## config.mk

```make
export PLATFORM = ihp-sg13g2
export DESIGN_NAME = switch_debounce_bank
export DESIGN_NICKNAME = d
export VERILOG_FILES = /design/src/rtl/switch_pkg.sv /design/src/rtl/switch_debounce_ch.sv /design/src/rtl/switch_debounce_bank.sv
export SDC_FILE = /design/constraint.sdc
export NUM_CORES = 1
export LEC_CHECK = 0
export BUFFER_PORTS_ARGS = -buffer_cell sg13g2_buf_1
export CAP_MARGIN = 5
export CORE_UTILIZATION = 53
export CTS_BUF_LIST = sg13g2_buf_2 sg13g2_buf_4 sg13g2_buf_8
export CTS_CLUSTER_DIAMETER = 120
export DETAILED_ROUTE_END_ITERATION = 10
export PLACE_DENSITY = 0.73
export SLEW_MARGIN = 0
export SYNTH_ARGS = -nofsm -noshare
export SYNTH_HDL_FRONTEND = slang
export SYNTH_SLANG_ARGS = --single-unit
```

## constraint.sdc

```tcl
create_clock -name i_Clk -period 2.6 [get_ports i_Clk]
set_input_delay 0.26 -clock i_Clk [delete_from_list [all_inputs] [get_ports i_Clk]]
set_output_delay 0.26 -clock i_Clk [all_outputs]
set_load 0.03 [all_outputs]
```

## src/rtl/switch_pkg.sv

```systemverilog
// Shared constants for the switch conditioning path: board clock, debounce
// window and the counter-width helper used by each channel.
package switch_pkg;

    localparam int CLK_HZ                 = 12_000_000;
    localparam int DEBOUNCE_MS            = 10;
    localparam int DEBOUNCE_LIMIT_DEFAULT = CLK_HZ / 1000 * DEBOUNCE_MS;

    // Counter only has to reach limit-1, so clog2(limit) bits suffice.
    function automatic int cnt_width(input int limit);
        return (limit <= 2) ? 1 : $clog2(limit);
    endfunction

endpackage

```

## src/rtl/switch_debounce_ch.sv

```systemverilog
// One switch channel: input synchroniser, stability counter, debounced level,
// registered press/release pulses and press-driven toggle.
module switch_debounce_ch
    import switch_pkg::*;
#(
    parameter int DEBOUNCE_LIMIT = DEBOUNCE_LIMIT_DEFAULT,
    parameter int SYNC_STAGES    = 2
) (
    input  logic clk,
    input  logic rst,
    input  logic sw,
    output logic db,
    output logic press,
    output logic rel,
    output logic toggle
);

    localparam int            CW      = cnt_width(DEBOUNCE_LIMIT);
    localparam logic [CW-1:0] CNT_MAX = CW'(DEBOUNCE_LIMIT - 1);

    logic [SYNC_STAGES-1:0] sync_pipe;
    logic [CW-1:0]          cnt;
    logic                   sync;
    logic                   mismatch;
    logic                   hit;

    always_comb begin
        sync     = sync_pipe[SYNC_STAGES-1];
        mismatch = (sync != db);
        hit      = mismatch && (cnt == CNT_MAX);
    end

    always_ff @(posedge clk or posedge rst) begin
        if (rst) begin
            sync_pipe <= '0;
            cnt       <= '0;
            db        <= 1'b0;
            press     <= 1'b0;
            rel       <= 1'b0;
            toggle    <= 1'b0;
        end else begin
            sync_pipe <= {sync_pipe[SYNC_STAGES-2:0], sw};
            // Pulses are registered alongside db so they line up with the new level.
            press     <= hit && sync;
            rel       <= hit && !sync;
            if (hit && sync)
                toggle <= ~toggle;
            if (!mismatch) begin
                cnt <= '0;
            end else if (hit) begin
                cnt <= '0;
                db  <= sync;
            end else begin
                cnt <= cnt + 1'b1;
            end
        end
    end

    assert property (@(posedge clk) disable iff (rst) cnt <= CNT_MAX);

endmodule

```

## src/rtl/switch_debounce_bank.sv

```systemverilog
// Bank of NUM_SW independent debounce channels feeding the switch-to-LED logic.
module switch_debounce_bank
    import switch_pkg::*;
#(
    parameter int NUM_SW         = 4,
    parameter int DEBOUNCE_LIMIT = DEBOUNCE_LIMIT_DEFAULT,
    parameter int SYNC_STAGES    = 2
) (
    input  logic              i_Clk,
    input  logic              i_Rst,
    input  logic [NUM_SW-1:0] i_Switch,
    output logic [NUM_SW-1:0] o_Switch_Db,
    output logic [NUM_SW-1:0] o_Press,
    output logic [NUM_SW-1:0] o_Release,
    output logic [NUM_SW-1:0] o_Toggle
);

    for (genvar g = 0; g < NUM_SW; g++) begin : g_ch
        switch_debounce_ch #(
            .DEBOUNCE_LIMIT(DEBOUNCE_LIMIT),
            .SYNC_STAGES   (SYNC_STAGES)
        ) u_ch (
            .clk    (i_Clk),
            .rst    (i_Rst),
            .sw     (i_Switch[g]),
            .db     (o_Switch_Db[g]),
            .press  (o_Press[g]),
            .rel    (o_Release[g]),
            .toggle (o_Toggle[g])
        );
    end

endmodule

```

==> results of run 1 <==
==> registers in the layout, indices dropped and copies added, names as in the netlist <==
| register | cells |
|---|---|
| g_ch.u_ch.cnt | 68 |
| g_ch.u_ch.press | 4 |
| g_ch.u_ch.sync_pipe | 8 |
| g_ch.u_ch.rel | 4 |
| g_ch.u_ch.db | 4 |
| g_ch.u_ch.toggle | 4 |
==> through the flow <==
stage,std cells,setup WS [ps],total power (uW),hold WS [ps]
4_1_cts,482,1160,2820,194
3_5_place_dp,457,1180,2020,184
2_1_floorplan,462,544,2010,184
6_report,482,1180,2800,193
5_1_grt,482,1070,2880,198
3_3_place_gp,457,1280,2010,186
==> cell families after synthesis <==
logic type | Yosys count
AND/OR/NAND/NOR | 209
AO/OA/AOI/OAI | 32
XOR/XNOR | 57
buffers and inverters | 68
multiplexers | 4
flip-flops | 92
==> worst max-delay path: stages (launching register included) <==
cell and delay [ps]:
sg13g2_dfrbpq_1 240, sg13g2_nand4_1 430, sg13g2_nor4_2 360, sg13g2_a21o_1 190, sg13g2_a21oi_1 60
==> layer usage <==
layer   track usage  wire length [um]  share of wire  vias up
Metal4            0               181          0.017        0
Metal5            0                 0              0        -
Metal2        0.157              5900           0.55     1383
Metal3       0.0946              4680           0.43       54
Metal1            -                 -              -     1639
==> worst paths after layout <==
kind / slack, ps / depth (start not counted) / to
max in group asynchronous: 1600 / 5 / g_ch[0].u_ch.rel
setup / recovery: 1180 / 4 / g_ch[0].u_ch.cnt[16]
hold / removal: 190 / 0 / g_ch[1].u_ch.sync_pipe[1]
setup reg to reg: 1180 / 4 / g_ch[0].u_ch.cnt[16]
hold reg to reg: 190 / 0 / g_ch[1].u_ch.sync_pipe[1]
min in group asynchronous: 260 / 2 / g_ch[0].u_ch.cnt[9]
==> timing repair <==
| action | 4_1_cts | 5_1_grt |
|---|---|---|
| hold buffers | 4 | 0 |
| setup buffers | 0 | 0 |
| hold endpoints to repair | 4 | 0 |
==> layout make-up <==
class                   count  area share
clock buffers              17      0.0457
clock inverters             4     0.00254
inverters                  24      0.0152
multi-input cells         302       0.370
flip-flops and latches     92       0.526
repair buffers             43      0.0406
==> power breakdown <==
group          internal, uW  switching, uW  total (uW)
Clock                   468            332         801
Sequential             1930           14.4        1950
Combinational          18.8           35.8        54.7
Total                  2420            382        2800
==> layout by cell type, fill, tap and decap left out, drive strengths merged <==
master       synthesis  layout
a21o                 4       4
or4                  2       2
xor2                19      19
mux2                 4       4
o21ai               13      13
nor3                19      19
nor2                65      65
or3                  8       8
nor4                10      10
dfrbpq              92      92
nand3               19      19
dlygate4sd3          0       4
nand4               30      30
a21oi               15      15
or2                  3       3
and3                 3       3
nand2b               5       5
inv                 24      28
nand2               16      16
and4                 6       6
and2                12      12
xnor2               38      38
buf                 44      56
nor2b               11      11
==> run_summary.xml, run 1 <==
<?xml version="1.0" encoding="UTF-8"?>
<metrics>
  <group name="synthesis">
    <metric name="main_combinational_cell_family_by_area_after_synthesis" unit="">simple AND/OR/NAND/NOR gates</metric>
    <metric name="yosysTopAreaCellShare" unit="">0.545</metric>
    <metric name="syn_avg_cell_area" unit="um^2">17.9</metric>
    <metric name="synth_net_count" unit="">468</metric>
    <metric name="syn-cell-area" unit="um^2">8260</metric>
    <metric name="synth_sequential_area_ratio" unit="">0.545</metric>
    <metric name="synthDistinctLibCells" unit="">28</metric>
    <metric name="synth.area.top_cells" unit="">sg13g2_dfrbpq_1 55%, sg13g2_xnor2_1 6.7%, sg13g2_nor2_1 5.7%, sg13g2_nand4_1 4.0%, sg13g2_xor2_1 3.3%</metric>
    <metric name="largest_area_contributor_in_the_netlist" unit="">sg13g2_dfrbpq_1</metric>
    <metric name="yosys-mux-area-fraction" unit="">0.00878</metric>
    <metric name="synth_simple_gate_area_frac" unit="">0.238</metric>
    <metric name="netlist_instances" unit="">462</metric>
    <metric name="synthXorXnorAreaFrac" unit="">0.100</metric>
    <metric name="number_of_warnings_issued_by_yosys" unit="">1</metric>
    <metric name="synth_common_cells" unit="">92 x sg13g2_dfrbpq_1, 65 x sg13g2_nor2_1, 38 x sg13g2_xnor2_1</metric>
    <metric name="leading_cell_type_by_number_of_instances_after_synthesis" unit="">sg13g2_dfrbpq_1</metric>
    <metric name="ys_seq_elements" unit="">92</metric>
    <metric name="synthesized_area_fraction_occupied_by_ao_oa_aoi_and_oai_cells" unit="">0.0369</metric>
    <metric name="synth_flop_cell" unit="">sg13g2_dfrbpq_1</metric>
  </group>
  <group name="routing">
    <metric name="remaining_drc_errors" unit="">0</metric>
    <metric name="routedWlPerCell" unit="um">22.3</metric>
    <metric name="detail_route.first_pass.iterations" unit="">4</metric>
    <metric name="final_antenna_net_count" unit="">0</metric>
    <metric name="vias" unit="">3076</metric>
    <metric name="drt_first_iter_violations" unit="">199</metric>
    <metric name="detail_route.wirelength" unit="mm">10.8</metric>
    <metric name="routed_via_density" unit="">6.38</metric>
  </group>
  <group name="final_layout">
    <metric name="layout-drive-gt1-share" unit="">0.0477</metric>
    <metric name="syn_to_final_growth" unit="%">3.73</metric>
    <metric name="fillerInstances" unit="">769</metric>
    <metric name="register_area" unit="um^2">4510</metric>
    <metric name="fin_nets" unit="">486</metric>
    <metric name="postLayoutCoreUtil" unit="">0.570</metric>
    <metric name="post-route-cell-area" unit="um^2">8570</metric>
    <metric name="multi_input_area" unit="um^2">3170</metric>
    <metric name="n_antenna_cell" unit="">0</metric>
  </group>
  <group name="clock_network">
    <metric name="cts_resized" unit="">0</metric>
    <metric name="cts_tree" unit="">built</metric>
    <metric name="clock_tree.root_cell" unit="">sg13g2_buf_4</metric>
    <metric name="cts.sinks" unit="">92</metric>
    <metric name="tritoncts.num_buffers" unit="">17</metric>
    <metric name="clk_latency" unit="ps">330</metric>
    <metric name="clock_pin_slew_of_the_registers_on_the_worst_case_setup_and_hold_paths" unit="ps">30</metric>
    <metric name="htreeDepth" unit="">4</metric>
    <metric name="clock_tree.buffer_depth" unit="">2</metric>
  </group>
  <group name="floorplan">
    <metric name="die_area" unit="um^2">25600</metric>
    <metric name="die_x" unit="um">160</metric>
    <metric name="vertical_extent_of_the_die" unit="um">160</metric>
    <metric name="ios" unit="">22</metric>
    <metric name="starting_density_of_the_core" unit="">0.549</metric>
    <metric name="fp.coreArea" unit="um^2">15000</metric>
    <metric name="tap_cells" unit="">0</metric>
    <metric name="core_rows" unit="">32</metric>
  </group>
  <group name="sta">
    <metric name="finalMaxSlewViolations" unit="">0</metric>
    <metric name="final_hold_viol_count" unit="">0</metric>
    <metric name="clock_skew" unit="ps">4.20</metric>
    <metric name="setup_repair_after_global_routing_missed_its_margin" unit="">no</metric>
    <metric name="final_critical_delay_including_setup_and_external_delays" unit="ps">1420</metric>
    <metric name="fanout_violations" unit="">1</metric>
    <metric name="tightest_slew" unit="ps">469</metric>
    <metric name="timing.final.setup_violations" unit="">0</metric>
    <metric name="slew-limit-headroom" unit="">0.813</metric>
    <metric name="finalSetupTns" unit="ps">0</metric>
    <metric name="max_freq" unit="MHz">706</metric>
    <metric name="final_min_period_over_clock_period" unit="">0.545</metric>
  </group>
  <group name="setup_path">
    <metric name="critical_path.max_fanout" unit="">8</metric>
    <metric name="crit_path_start" unit="">g_ch[0].u_ch.cnt[0]</metric>
    <metric name="reg2reg_from" unit="">g_ch[0].u_ch.cnt[0]</metric>
    <metric name="cp_data_required_time" unit="ps">2790</metric>
    <metric name="critical_path_class" unit="">flip-flop to flip-flop</metric>
    <metric name="crit_path_end_kind" unit="">flip-flop</metric>
    <metric name="critical_path_arrival" unit="ps">1610</metric>
    <metric name="setup.worst_path.start_class" unit="">flip-flop</metric>
  </group>
  <group name="global_routing">
    <metric name="grt_first_pass_wirelength" unit="mm">18.5</metric>
    <metric name="number_of_global_route_vias_before_repair" unit="">3131</metric>
    <metric name="number_of_antenna_violations_at_the_first_check_in_global_routing" unit="">0</metric>
    <metric name="gr-total-overflow" unit="">0</metric>
    <metric name="track_usage" unit="">0.0611</metric>
    <metric name="grt_max_degree" unit="">17</metric>
  </group>
  <group name="power">
    <metric name="static-leakage-power" unit="uW">0.447</metric>
    <metric name="peakVddDrop" unit="mV">2.94</metric>
    <metric name="powerDensity" unit="nW/um^2">327</metric>
  </group>
  <group name="status">
    <metric name="violated_checks" unit="">max-fanout violations</metric>
    <metric name="status" unit="">finished, violations left</metric>
  </group>
  <group name="placement">
    <metric name="detailed_place_hpwl" unit="mm">7.81</metric>
    <metric name="routability_driven_placement_congestion_ratio" unit="">0.469</metric>
    <metric name="placed_area" unit="um^2">8090</metric>
    <metric name="port_buffers" unit="">21</metric>
  </group>
  <group name="run">
    <metric name="max_cap_viol_count" unit="">0</metric>
  </group>
  <group name="hold_path">
    <metric name="min_path_type" unit="">flip-flop to flip-flop</metric>
    <metric name="holdCritStartpoint" unit="">g_ch[1].u_ch.sync_pipe[0]</metric>
  </group>
</metrics>
No activity file was read; power rests on OpenSTA's default activity.
==> run 2, diff against run 1 <==
--- a/config.mk
+++ b/config.mk
@@ -5,13 +5,14 @@
 export SDC_FILE = /design/constraint.sdc
 export NUM_CORES = 1
 export LEC_CHECK = 0
+export ABC_AREA = 1
 export BUFFER_PORTS_ARGS = -buffer_cell sg13g2_buf_1
 export CAP_MARGIN = 5
 export CORE_UTILIZATION = 53
 export CTS_BUF_LIST = sg13g2_buf_2 sg13g2_buf_4 sg13g2_buf_8
 export CTS_CLUSTER_DIAMETER = 120
 export DETAILED_ROUTE_END_ITERATION = 10
-export PLACE_DENSITY = 0.73
+export PLACE_DENSITY = 0.74
 export SLEW_MARGIN = 0
 export SYNTH_ARGS = -nofsm -noshare
 export SYNTH_HDL_FRONTEND = slang
==> constraint.sdc (replaced) <==
create_clock -name i_Clk -period 1.38 [get_ports i_Clk]
set_input_delay 0.138 -clock i_Clk [delete_from_list [all_inputs] [get_ports i_Clk]]
set_output_delay 0.138 -clock i_Clk [all_outputs]
set_load 0.03 [all_outputs]
==> run 2 against run 1 <==
Critical endpoint is now g_ch[1].u_ch.cnt[15]. Design area decreased by 3.4%. Critical path type unchanged. Clock skew barely moved. Total power grew 89%. Synthesized area decreased by 11%. Sequential cell count stayed put. Worst setup slack worse by 1200 ps. The run still ends with max-fanout violations unresolved. Via count shrank 6.3%. First-iteration DRC count fell by 12%.
==> run_summary.xml, run 2 <==
<?xml version="1.0" encoding="UTF-8"?>
<metrics>
  <group name="floorplan">
    <metric name="ios" unit="">22</metric>
    <metric name="fp.coreArea" unit="um^2">13300</metric>
    <metric name="starting_density_of_the_core" unit="">0.554</metric>
    <metric name="vertical_extent_of_the_die" unit="um">153</metric>
    <metric name="core_rows" unit="">30</metric>
    <metric name="die_area" unit="um^2">23400</metric>
    <metric name="die_x" unit="um">153</metric>
    <metric name="tap_cells" unit="">0</metric>
  </group>
  <group name="routing">
    <metric name="dr_wl_metal3" unit="mm">4.08</metric>
    <metric name="detail_route.first_pass.iterations" unit="">4</metric>
    <metric name="drt_first_iter_violations" unit="">175</metric>
    <metric name="final_antenna_net_count" unit="">0</metric>
    <metric name="metal2_length" unit="mm">5.68</metric>
    <metric name="routed_via_density" unit="">5.57</metric>
    <metric name="detail_route.wirelength" unit="mm">9.89</metric>
    <metric name="remaining_drc_errors" unit="">0</metric>
    <metric name="dr_wl_metal4" unit="um">127</metric>
    <metric name="vias" unit="">2882</metric>
    <metric name="routedWlPerCell" unit="um">19.1</metric>
  </group>
  <group name="synthesis">
    <metric name="netlist_instances" unit="">441</metric>
    <metric name="largest_area_contributor_in_the_netlist" unit="">sg13g2_dfrbpq_1</metric>
    <metric name="number_of_warnings_issued_by_yosys" unit="">1</metric>
    <metric name="yosysTopAreaCellShare" unit="">0.612</metric>
    <metric name="synthDistinctLibCells" unit="">20</metric>
    <metric name="synth_net_count" unit="">447</metric>
    <metric name="leading_cell_type_by_number_of_instances_after_synthesis" unit="">sg13g2_nor2_1</metric>
    <metric name="ys_seq_elements" unit="">92</metric>
    <metric name="syn-cell-area" unit="um^2">7360</metric>
    <metric name="synth_sequential_area_ratio" unit="">0.612</metric>
    <metric name="syn_avg_cell_area" unit="um^2">16.7</metric>
    <metric name="synth_common_cells" unit="">94 x sg13g2_nor2_1, 92 x sg13g2_dfrbpq_1, 72 x sg13g2_inv_1</metric>
    <metric name="synth_flop_cell" unit="">sg13g2_dfrbpq_1</metric>
    <metric name="synth.area.top_cells" unit="">sg13g2_dfrbpq_1 61%, sg13g2_nor2_1 9.3%, sg13g2_nor3_1 7.3%, sg13g2_inv_1 5.3%, sg13g2_nand2_1 3.0%</metric>
  </group>
  <group name="sta">
    <metric name="final_hold_viol_count" unit="">0</metric>
    <metric name="tightest_slew" unit="ps">223</metric>
    <metric name="final_critical_delay_including_setup_and_external_delays" unit="ps">1370</metric>
    <metric name="setup_repair_after_global_routing_missed_its_margin" unit="">yes</metric>
    <metric name="slew-limit-headroom" unit="">0.911</metric>
    <metric name="final_min_period_over_clock_period" unit="">0.995</metric>
    <metric name="worst_slack" unit="ps">6.56</metric>
    <metric name="max_freq" unit="MHz">728</metric>
    <metric name="finalMaxSlewViolations" unit="">0</metric>
    <metric name="clock_skew" unit="ps">4.65</metric>
    <metric name="finalSetupTns" unit="ps">0</metric>
    <metric name="timing.final.setup_violations" unit="">0</metric>
    <metric name="fanout_violations" unit="">1</metric>
  </group>
  <group name="placement">
    <metric name="pre_cts_slack" unit="ps">0.743</metric>
    <metric name="placed_area" unit="um^2">7620</metric>
    <metric name="routability_driven_placement_congestion_ratio" unit="">0.479</metric>
    <metric name="detailed_place_hpwl" unit="mm">7.46</metric>
    <metric name="port_buffers" unit="">21</metric>
  </group>
  <group name="global_routing">
    <metric name="grt_max_degree" unit="">17</metric>
    <metric name="grt_first_pass_wirelength" unit="mm">17.2</metric>
    <metric name="number_of_global_route_vias_before_repair" unit="">3007</metric>
    <metric name="track_usage" unit="">0.0627</metric>
    <metric name="gr-total-overflow" unit="">0</metric>
    <metric name="number_of_antenna_violations_at_the_first_check_in_global_routing" unit="">0</metric>
  </group>
  <group name="final_layout">
    <metric name="post-route-cell-area" unit="um^2">8280</metric>
    <metric name="commonest_non_fill_non_tap_cell_in_the_layout" unit="">sg13g2_nor2_1</metric>
    <metric name="fin_nets" unit="">521</metric>
    <metric name="syn_to_final_growth" unit="%">12.5</metric>
    <metric name="top_regs" unit="">g_ch.u_ch.cnt (68), g_ch.u_ch.sync_pipe (8)</metric>
    <metric name="fillerInstances" unit="">663</metric>
    <metric name="mostFrequentLayoutCells" unit="">86 x sg13g2_nor2_1, 83 x sg13g2_dfrbpq_1, 75 x sg13g2_inv_1, 67 x sg13g2_buf_1, 57 x sg13g2_nor3_1</metric>
    <metric name="postLayoutCoreUtil" unit="">0.624</metric>
    <metric name="multi_input_area" unit="um^2">2310</metric>
    <metric name="register_area" unit="um^2">4520</metric>
    <metric name="layout-drive-gt1-share" unit="">0.128</metric>
    <metric name="largest_register_ffs" unit="">68</metric>
    <metric name="n_antenna_cell" unit="">0</metric>
    <metric name="top_register" unit="">g_ch.u_ch.cnt</metric>
  </group>
  <group name="clock_network">
    <metric name="cts_tree" unit="">built</metric>
    <metric name="clock_pin_slew_of_the_registers_on_the_worst_case_setup_and_hold_paths" unit="ps">40</metric>
    <metric name="tritoncts.num_buffers" unit="">17</metric>
    <metric name="clock_tree.buffer_depth" unit="">2</metric>
    <metric name="htreeDepth" unit="">4</metric>
    <metric name="clock_tree.root_cell" unit="">sg13g2_buf_4</metric>
    <metric name="clk_latency" unit="ps">340</metric>
    <metric name="cts.sinks" unit="">92</metric>
  </group>
  <group name="setup_path">
    <metric name="setup.worst_path.start_class" unit="">flip-flop</metric>
    <metric name="cp_data_required_time" unit="ps">1600</metric>
    <metric name="critical_path.max_stage_delay" unit="ps">200</metric>
    <metric name="reg2reg_from" unit="">g_ch[1].u_ch.cnt[0]</metric>
    <metric name="crit_chain" unit="">nand2_2 -&gt; nor3_2 -&gt; nand4_1 -&gt; nor3_2 -&gt; nand4_1 -&gt; buf_2 -&gt; nor3_2 -&gt; and2_1 -&gt; nor2_1 -&gt; nor2_2</metric>
    <metric name="critical_path_arrival" unit="ps">1590</metric>
    <metric name="r2r_setup_slack" unit="ps">7</metric>
    <metric name="path_common_cell" unit="">sg13g2_nor3_2</metric>
    <metric name="crit_path_top_delay_cell" unit="">sg13g2_dfrbpq_2</metric>
    <metric name="critical_path_class" unit="">flip-flop to flip-flop</metric>
    <metric name="worstReg2RegEnd" unit="">g_ch[1].u_ch.cnt[15]</metric>
    <metric name="critical_path.max_fanout" unit="">5</metric>
    <metric name="crit_path_end_kind" unit="">flip-flop</metric>
    <metric name="ff2ff_path_depth" unit="">10</metric>
  </group>
  <group name="power">
    <metric name="total_power" unit="uW">5280</metric>
    <metric name="peakVddDrop" unit="mV">9.42</metric>
    <metric name="powerDensity" unit="nW/um^2">638</metric>
    <metric name="static-leakage-power" unit="uW">0.353</metric>
  </group>
  <group name="status">
    <metric name="violated_checks" unit="">max-fanout violations</metric>
    <metric name="status" unit="">finished, violations left</metric>
  </group>
  <group name="run">
    <metric name="max_cap_viol_count" unit="">0</metric>
  </group>
  <group name="hold_path">
    <metric name="min_path_type" unit="">input pin to asynchronous set/reset pin</metric>
  </group>
</metrics>
-- run 2: worst max-delay path, delay by kind of cell (launching register included) --
kind          cells  cell delay [ps]
buf+inv           1              110
flops             1              200
simple gates      9              940
-- run 2: cells by family (layout without fill, tap and decap cells) --
| group | count (synthesis) | after routing | share of synthesized area |
|---|---|---|---|
| AOI/OAI and AO/OA | 11 | 11 | 0.0136 |
| xor gates and xnor gates | 8 | 8 | 0.0158 |
| buffers and inverters | 95 | 171 | 0.0804 |
| DFF | 92 | 92 | 0.612 |
| and+or+nand+nor | 235 | 235 | 0.278 |
-- run 2: worst max-delay path by stage --
stage,cells past startpoint,end,slack [ps],from
floorplan,9,g_ch[0].u_ch.cnt[15],40,g_ch[0].u_ch.cnt[2]
global placement,9,g_ch[0].u_ch.cnt[15],70,g_ch[0].u_ch.cnt[2]
detailed placement,9,g_ch[2].u_ch.cnt[15],0.7,g_ch[2].u_ch.cnt[2]
CTS,9,g_ch[2].u_ch.cnt[15],20,g_ch[2].u_ch.cnt[0]
global route,10,g_ch[1].u_ch.cnt[15],-140,g_ch[1].u_ch.cnt[0]
finish,10,g_ch[1].u_ch.cnt[15],7,g_ch[1].u_ch.cnt[0]
-- run 2: stage by stage --
stage               cells  hold WS [ps]
CTS                   503          52.3
floorplan             441           170
global placement      476           185
finish                517          60.9
detailed placement    476           185
global route          517          26.2
-- run 2: per-layer routing --
metal,GRT usage,vias to the layer above,part of all wire
Metal1,-,1613,-
Metal5,0,-,0
Metal2,0.162,1246,0.57
Metal3,0.0959,23,0.41
Metal4,0.000586,0,0.013
-- run 2: what timing repair did --
item                       4_1_cts  5_1_grt
resized for setup                2       21
hold endpoints to repair         4        0
setup endpoints to repair        1       22
hold buffers                     4        0
pin swaps                        1       22
setup buffers                    2       15
-- run 2: where the power goes --
part	total, uW	internal (uW)	switching [uW]
Clock	1520	882	635
Sequential	3650	3640	16.4
Combinational	112	37.8	74.1
-- run 2: cell type report --
type / count / share of cell area
clock buffers: 17 / 0.0473
clock inverters: 4 / 0.00263
inverters: 75 / 0.0541
multi-input cells: 254 / 0.279
flip-flops and latches: 92 / 0.546
repair buffers: 75 / 0.0710
==> run 3, diff against run 2 <==
--- a/config.mk
+++ b/config.mk
@@ -8,11 +8,14 @@
 export ABC_AREA = 1
 export BUFFER_PORTS_ARGS = -buffer_cell sg13g2_buf_1
 export CAP_MARGIN = 5
-export CORE_UTILIZATION = 53
+export CELL_PAD_IN_SITES_DETAIL_PLACEMENT = 1
+export CELL_PAD_IN_SITES_GLOBAL_PLACEMENT = 2
+export CORE_UTILIZATION = 42
 export CTS_BUF_LIST = sg13g2_buf_2 sg13g2_buf_4 sg13g2_buf_8
 export CTS_CLUSTER_DIAMETER = 120
 export DETAILED_ROUTE_END_ITERATION = 10
-export PLACE_DENSITY = 0.74
+export PLACE_DENSITY_LB_ADDON = 0.1
+export SKIP_CTS_REPAIR_TIMING = 1
 export SLEW_MARGIN = 0
 export SYNTH_ARGS = -nofsm -noshare
 export SYNTH_HDL_FRONTEND = slang
==> run 3 against run 2 <==
Highest routed layer unchanged. Total power rose by 0.46%. The run ends with max-fanout violations, negative setup slack unresolved. Non-clock buffer count rose by 10. Combinational power rose by 9%. Largest power group unchanged. First-iteration DRC count fell by 41%. Fmax fell by 2.7%. Sequential share of layout area fell by 0.59 points. Clock-buffer cell count did not move. Global-route usage fell by 0.60 points. Clock skew barely moved. Clock power barely moved.
==> run_summary.xml, run 3 (synthesis results as in run 2) <==
<?xml version="1.0" encoding="UTF-8"?>
<metrics>
  <group name="final_layout">
    <metric name="largest_register_ffs" unit="">68</metric>
    <metric name="multi_input_area" unit="um^2">2320</metric>
    <metric name="mostFrequentLayoutCells" unit="">88 x sg13g2_nor2_1, 83 x sg13g2_dfrbpq_1, 76 x sg13g2_buf_1, 73 x sg13g2_inv_1, 57 x sg13g2_nor3_1</metric>
    <metric name="fin_nets" unit="">531</metric>
    <metric name="layout-drive-gt1-share" unit="">0.137</metric>
    <metric name="postLayoutCoreUtil" unit="">0.494</metric>
    <metric name="commonest_non_fill_non_tap_cell_in_the_layout" unit="">sg13g2_nor2_1</metric>
    <metric name="syn_to_final_growth" unit="%">13.8</metric>
    <metric name="top_regs" unit="">g_ch.u_ch.cnt (68), g_ch.u_ch.sync_pipe (8)</metric>
    <metric name="n_antenna_cell" unit="">0</metric>
    <metric name="top_register" unit="">g_ch.u_ch.cnt</metric>
    <metric name="fillerInstances" unit="">1152</metric>
    <metric name="fin_cells" unit="">527</metric>
    <metric name="register_area" unit="um^2">4520</metric>
  </group>
  <group name="global_routing">
    <metric name="grt_max_degree" unit="">17</metric>
    <metric name="number_of_global_route_vias_before_repair" unit="">3217</metric>
    <metric name="grt_first_pass_wirelength" unit="mm">18.8</metric>
    <metric name="gr-total-overflow" unit="">0</metric>
    <metric name="number_of_antenna_violations_at_the_first_check_in_global_routing" unit="">0</metric>
    <metric name="track_usage" unit="">0.0567</metric>
  </group>
  <group name="floorplan">
    <metric name="core_rows" unit="">34</metric>
    <metric name="tap_cells" unit="">0</metric>
    <metric name="ios" unit="">22</metric>
    <metric name="vertical_extent_of_the_die" unit="um">167</metric>
    <metric name="fp.coreArea" unit="um^2">17000</metric>
    <metric name="die_area" unit="um^2">28000</metric>
    <metric name="die_x" unit="um">167</metric>
    <metric name="starting_density_of_the_core" unit="">0.434</metric>
  </group>
  <group name="setup_path">
    <metric name="reg2reg_from" unit="">g_ch[2].u_ch.cnt[0]</metric>
    <metric name="crit_path_top_delay_cell" unit="">sg13g2_nor3_2</metric>
    <metric name="setup.worst_path.start_class" unit="">flip-flop</metric>
    <metric name="crit_chain" unit="">nand2_2 -&gt; nor3_2 -&gt; nand4_1 -&gt; nor3_2 -&gt; nand4_1 -&gt; nor3_2 -&gt; and2_1 -&gt; nor2_1 -&gt; nor2_2</metric>
    <metric name="critical_path.max_stage_delay" unit="ps">210</metric>
    <metric name="critical_path_arrival" unit="ps">1630</metric>
    <metric name="cp_data_required_time" unit="ps">1590</metric>
    <metric name="r2r_setup_slack" unit="ps">-30</metric>
    <metric name="crit_path_end_kind" unit="">flip-flop</metric>
    <metric name="ff2ff_path_depth" unit="">9</metric>
    <metric name="path_common_cell" unit="">sg13g2_nor3_2</metric>
    <metric name="critical_path_class" unit="">flip-flop to flip-flop</metric>
    <metric name="critical_path.max_fanout" unit="">5</metric>
    <metric name="worstReg2RegEnd" unit="">g_ch[2].u_ch.cnt[15]</metric>
  </group>
  <group name="sta">
    <metric name="slew-limit-headroom" unit="">0.905</metric>
    <metric name="finalMaxSlewViolations" unit="">0</metric>
    <metric name="finalSetupTns" unit="ps">-66.1</metric>
    <metric name="final_min_period_over_clock_period" unit="">1.02</metric>
    <metric name="final_critical_delay_including_setup_and_external_delays" unit="ps">1410</metric>
    <metric name="max_freq" unit="MHz">708</metric>
    <metric name="tightest_slew" unit="ps">238</metric>
    <metric name="clock_skew" unit="ps">4.27</metric>
    <metric name="timing.final.setup_violations" unit="">3</metric>
    <metric name="worst_slack" unit="ps">-31.6</metric>
    <metric name="setup_repair_after_global_routing_missed_its_margin" unit="">yes</metric>
    <metric name="fanout_violations" unit="">1</metric>
    <metric name="final_hold_viol_count" unit="">0</metric>
    <metric name="hold_slack" unit="ps">63.0</metric>
  </group>
  <group name="routing">
    <metric name="routedWlPerCell" unit="um">21.4</metric>
    <metric name="dr_wl_metal3" unit="mm">5.00</metric>
    <metric name="routed_via_density" unit="">5.57</metric>
    <metric name="detail_route.first_pass.iterations" unit="">4</metric>
    <metric name="remaining_drc_errors" unit="">0</metric>
    <metric name="drt_first_iter_violations" unit="">103</metric>
    <metric name="detail_route.wirelength" unit="mm">11.3</metric>
    <metric name="metal2_length" unit="mm">6.26</metric>
    <metric name="highest_layer" unit="">Metal4</metric>
    <metric name="dr_wl_metal4" unit="um">5</metric>
    <metric name="vias" unit="">2935</metric>
    <metric name="final_antenna_net_count" unit="">0</metric>
  </group>
  <group name="clock_network">
    <metric name="clock_tree.root_cell" unit="">sg13g2_buf_4</metric>
    <metric name="cts.sinks" unit="">92</metric>
    <metric name="clock_tree.buffer_depth" unit="">2</metric>
    <metric name="clock_pin_slew_of_the_registers_on_the_worst_case_setup_and_hold_paths" unit="ps">30</metric>
    <metric name="htreeDepth" unit="">4</metric>
    <metric name="tritoncts.num_buffers" unit="">17</metric>
    <metric name="clk_latency" unit="ps">330</metric>
    <metric name="cts_tree" unit="">built</metric>
  </group>
  <group name="power">
    <metric name="peakVddDrop" unit="mV">8.22</metric>
    <metric name="powerDensity" unit="nW/um^2">634</metric>
    <metric name="static-leakage-power" unit="uW">0.525</metric>
  </group>
  <group name="run">
    <metric name="max_cap_viol_count" unit="">0</metric>
  </group>
  <group name="placement">
    <metric name="detailed_place_hpwl" unit="mm">8.23</metric>
    <metric name="dpl.cell_count" unit="">476</metric>
    <metric name="port_buffers" unit="">21</metric>
    <metric name="routability_driven_placement_congestion_ratio" unit="">0.487</metric>
  </group>
  <group name="status">
    <metric name="violated_checks" unit="">max-fanout violations, negative setup slack</metric>
    <metric name="status" unit="">finished, violations left</metric>
  </group>
  <group name="hold_path">
    <metric name="min_path_type" unit="">input pin to asynchronous set/reset pin</metric>
  </group>
</metrics>
## run 3: layout make-up
class,count,share of cell area
clock buffers,17,0.0468
repair buffers,85,0.0791
flip-flops and latches,92,0.540
inverters,75,0.0540
clock inverters,4,0.00260
multi-input cells,254,0.277
## run 3: where the power goes
part	switching (uW)	internal [uW]
clock network	649	882
logic	80.2	42.0
registers	16.5	3640
## run 3: how the worst max path moves through the flow
stage / endpoint / startpoint / cells after the start
after floorplan: g_ch[0].u_ch.cnt[15] / g_ch[0].u_ch.cnt[2] / 9
after CTS: g_ch[0].u_ch.cnt[15] / g_ch[0].u_ch.cnt[2] / 9
after detailed placement: g_ch[0].u_ch.cnt[15] / g_ch[0].u_ch.cnt[2] / 9
after global routing: g_ch[3].u_ch.cnt[15] / g_ch[3].u_ch.cnt[0] / 10
final: g_ch[2].u_ch.cnt[15] / g_ch[2].u_ch.cnt[0] / 9
after global placement: g_ch[1].u_ch.cnt[15] / g_ch[1].u_ch.cnt[0] / 9
## run 3: worst max-delay path: cells and delay by family (launching register included)
family,cells,cell delay [ps]
AND/OR/NAND/NOR,9,1090
flip-flops,1,200
## run 3: metal layers
metal | GRT usage | up-vias
Metal3 | 0.0934 | 4
Metal1 | - | 1625
Metal2 | 0.138 | 1306
Metal5 | 0 | -
Metal4 | 0 | 0
## run 3: per-stage QoR
| stage | power, uW | area, um^2 | setup slack, ps |
|---|---|---|---|
| CTS | 5340 | 8040 | -1.36 |
| finish | 5310 | 8370 | -31.6 |
| global route | 5470 | 8370 | -166 |
| global placement | 3790 | 7620 | 46.7 |
| detailed placement | 3790 | 7620 | 8.04 |
| floorplan | 3750 | 7360 | 44.7 |
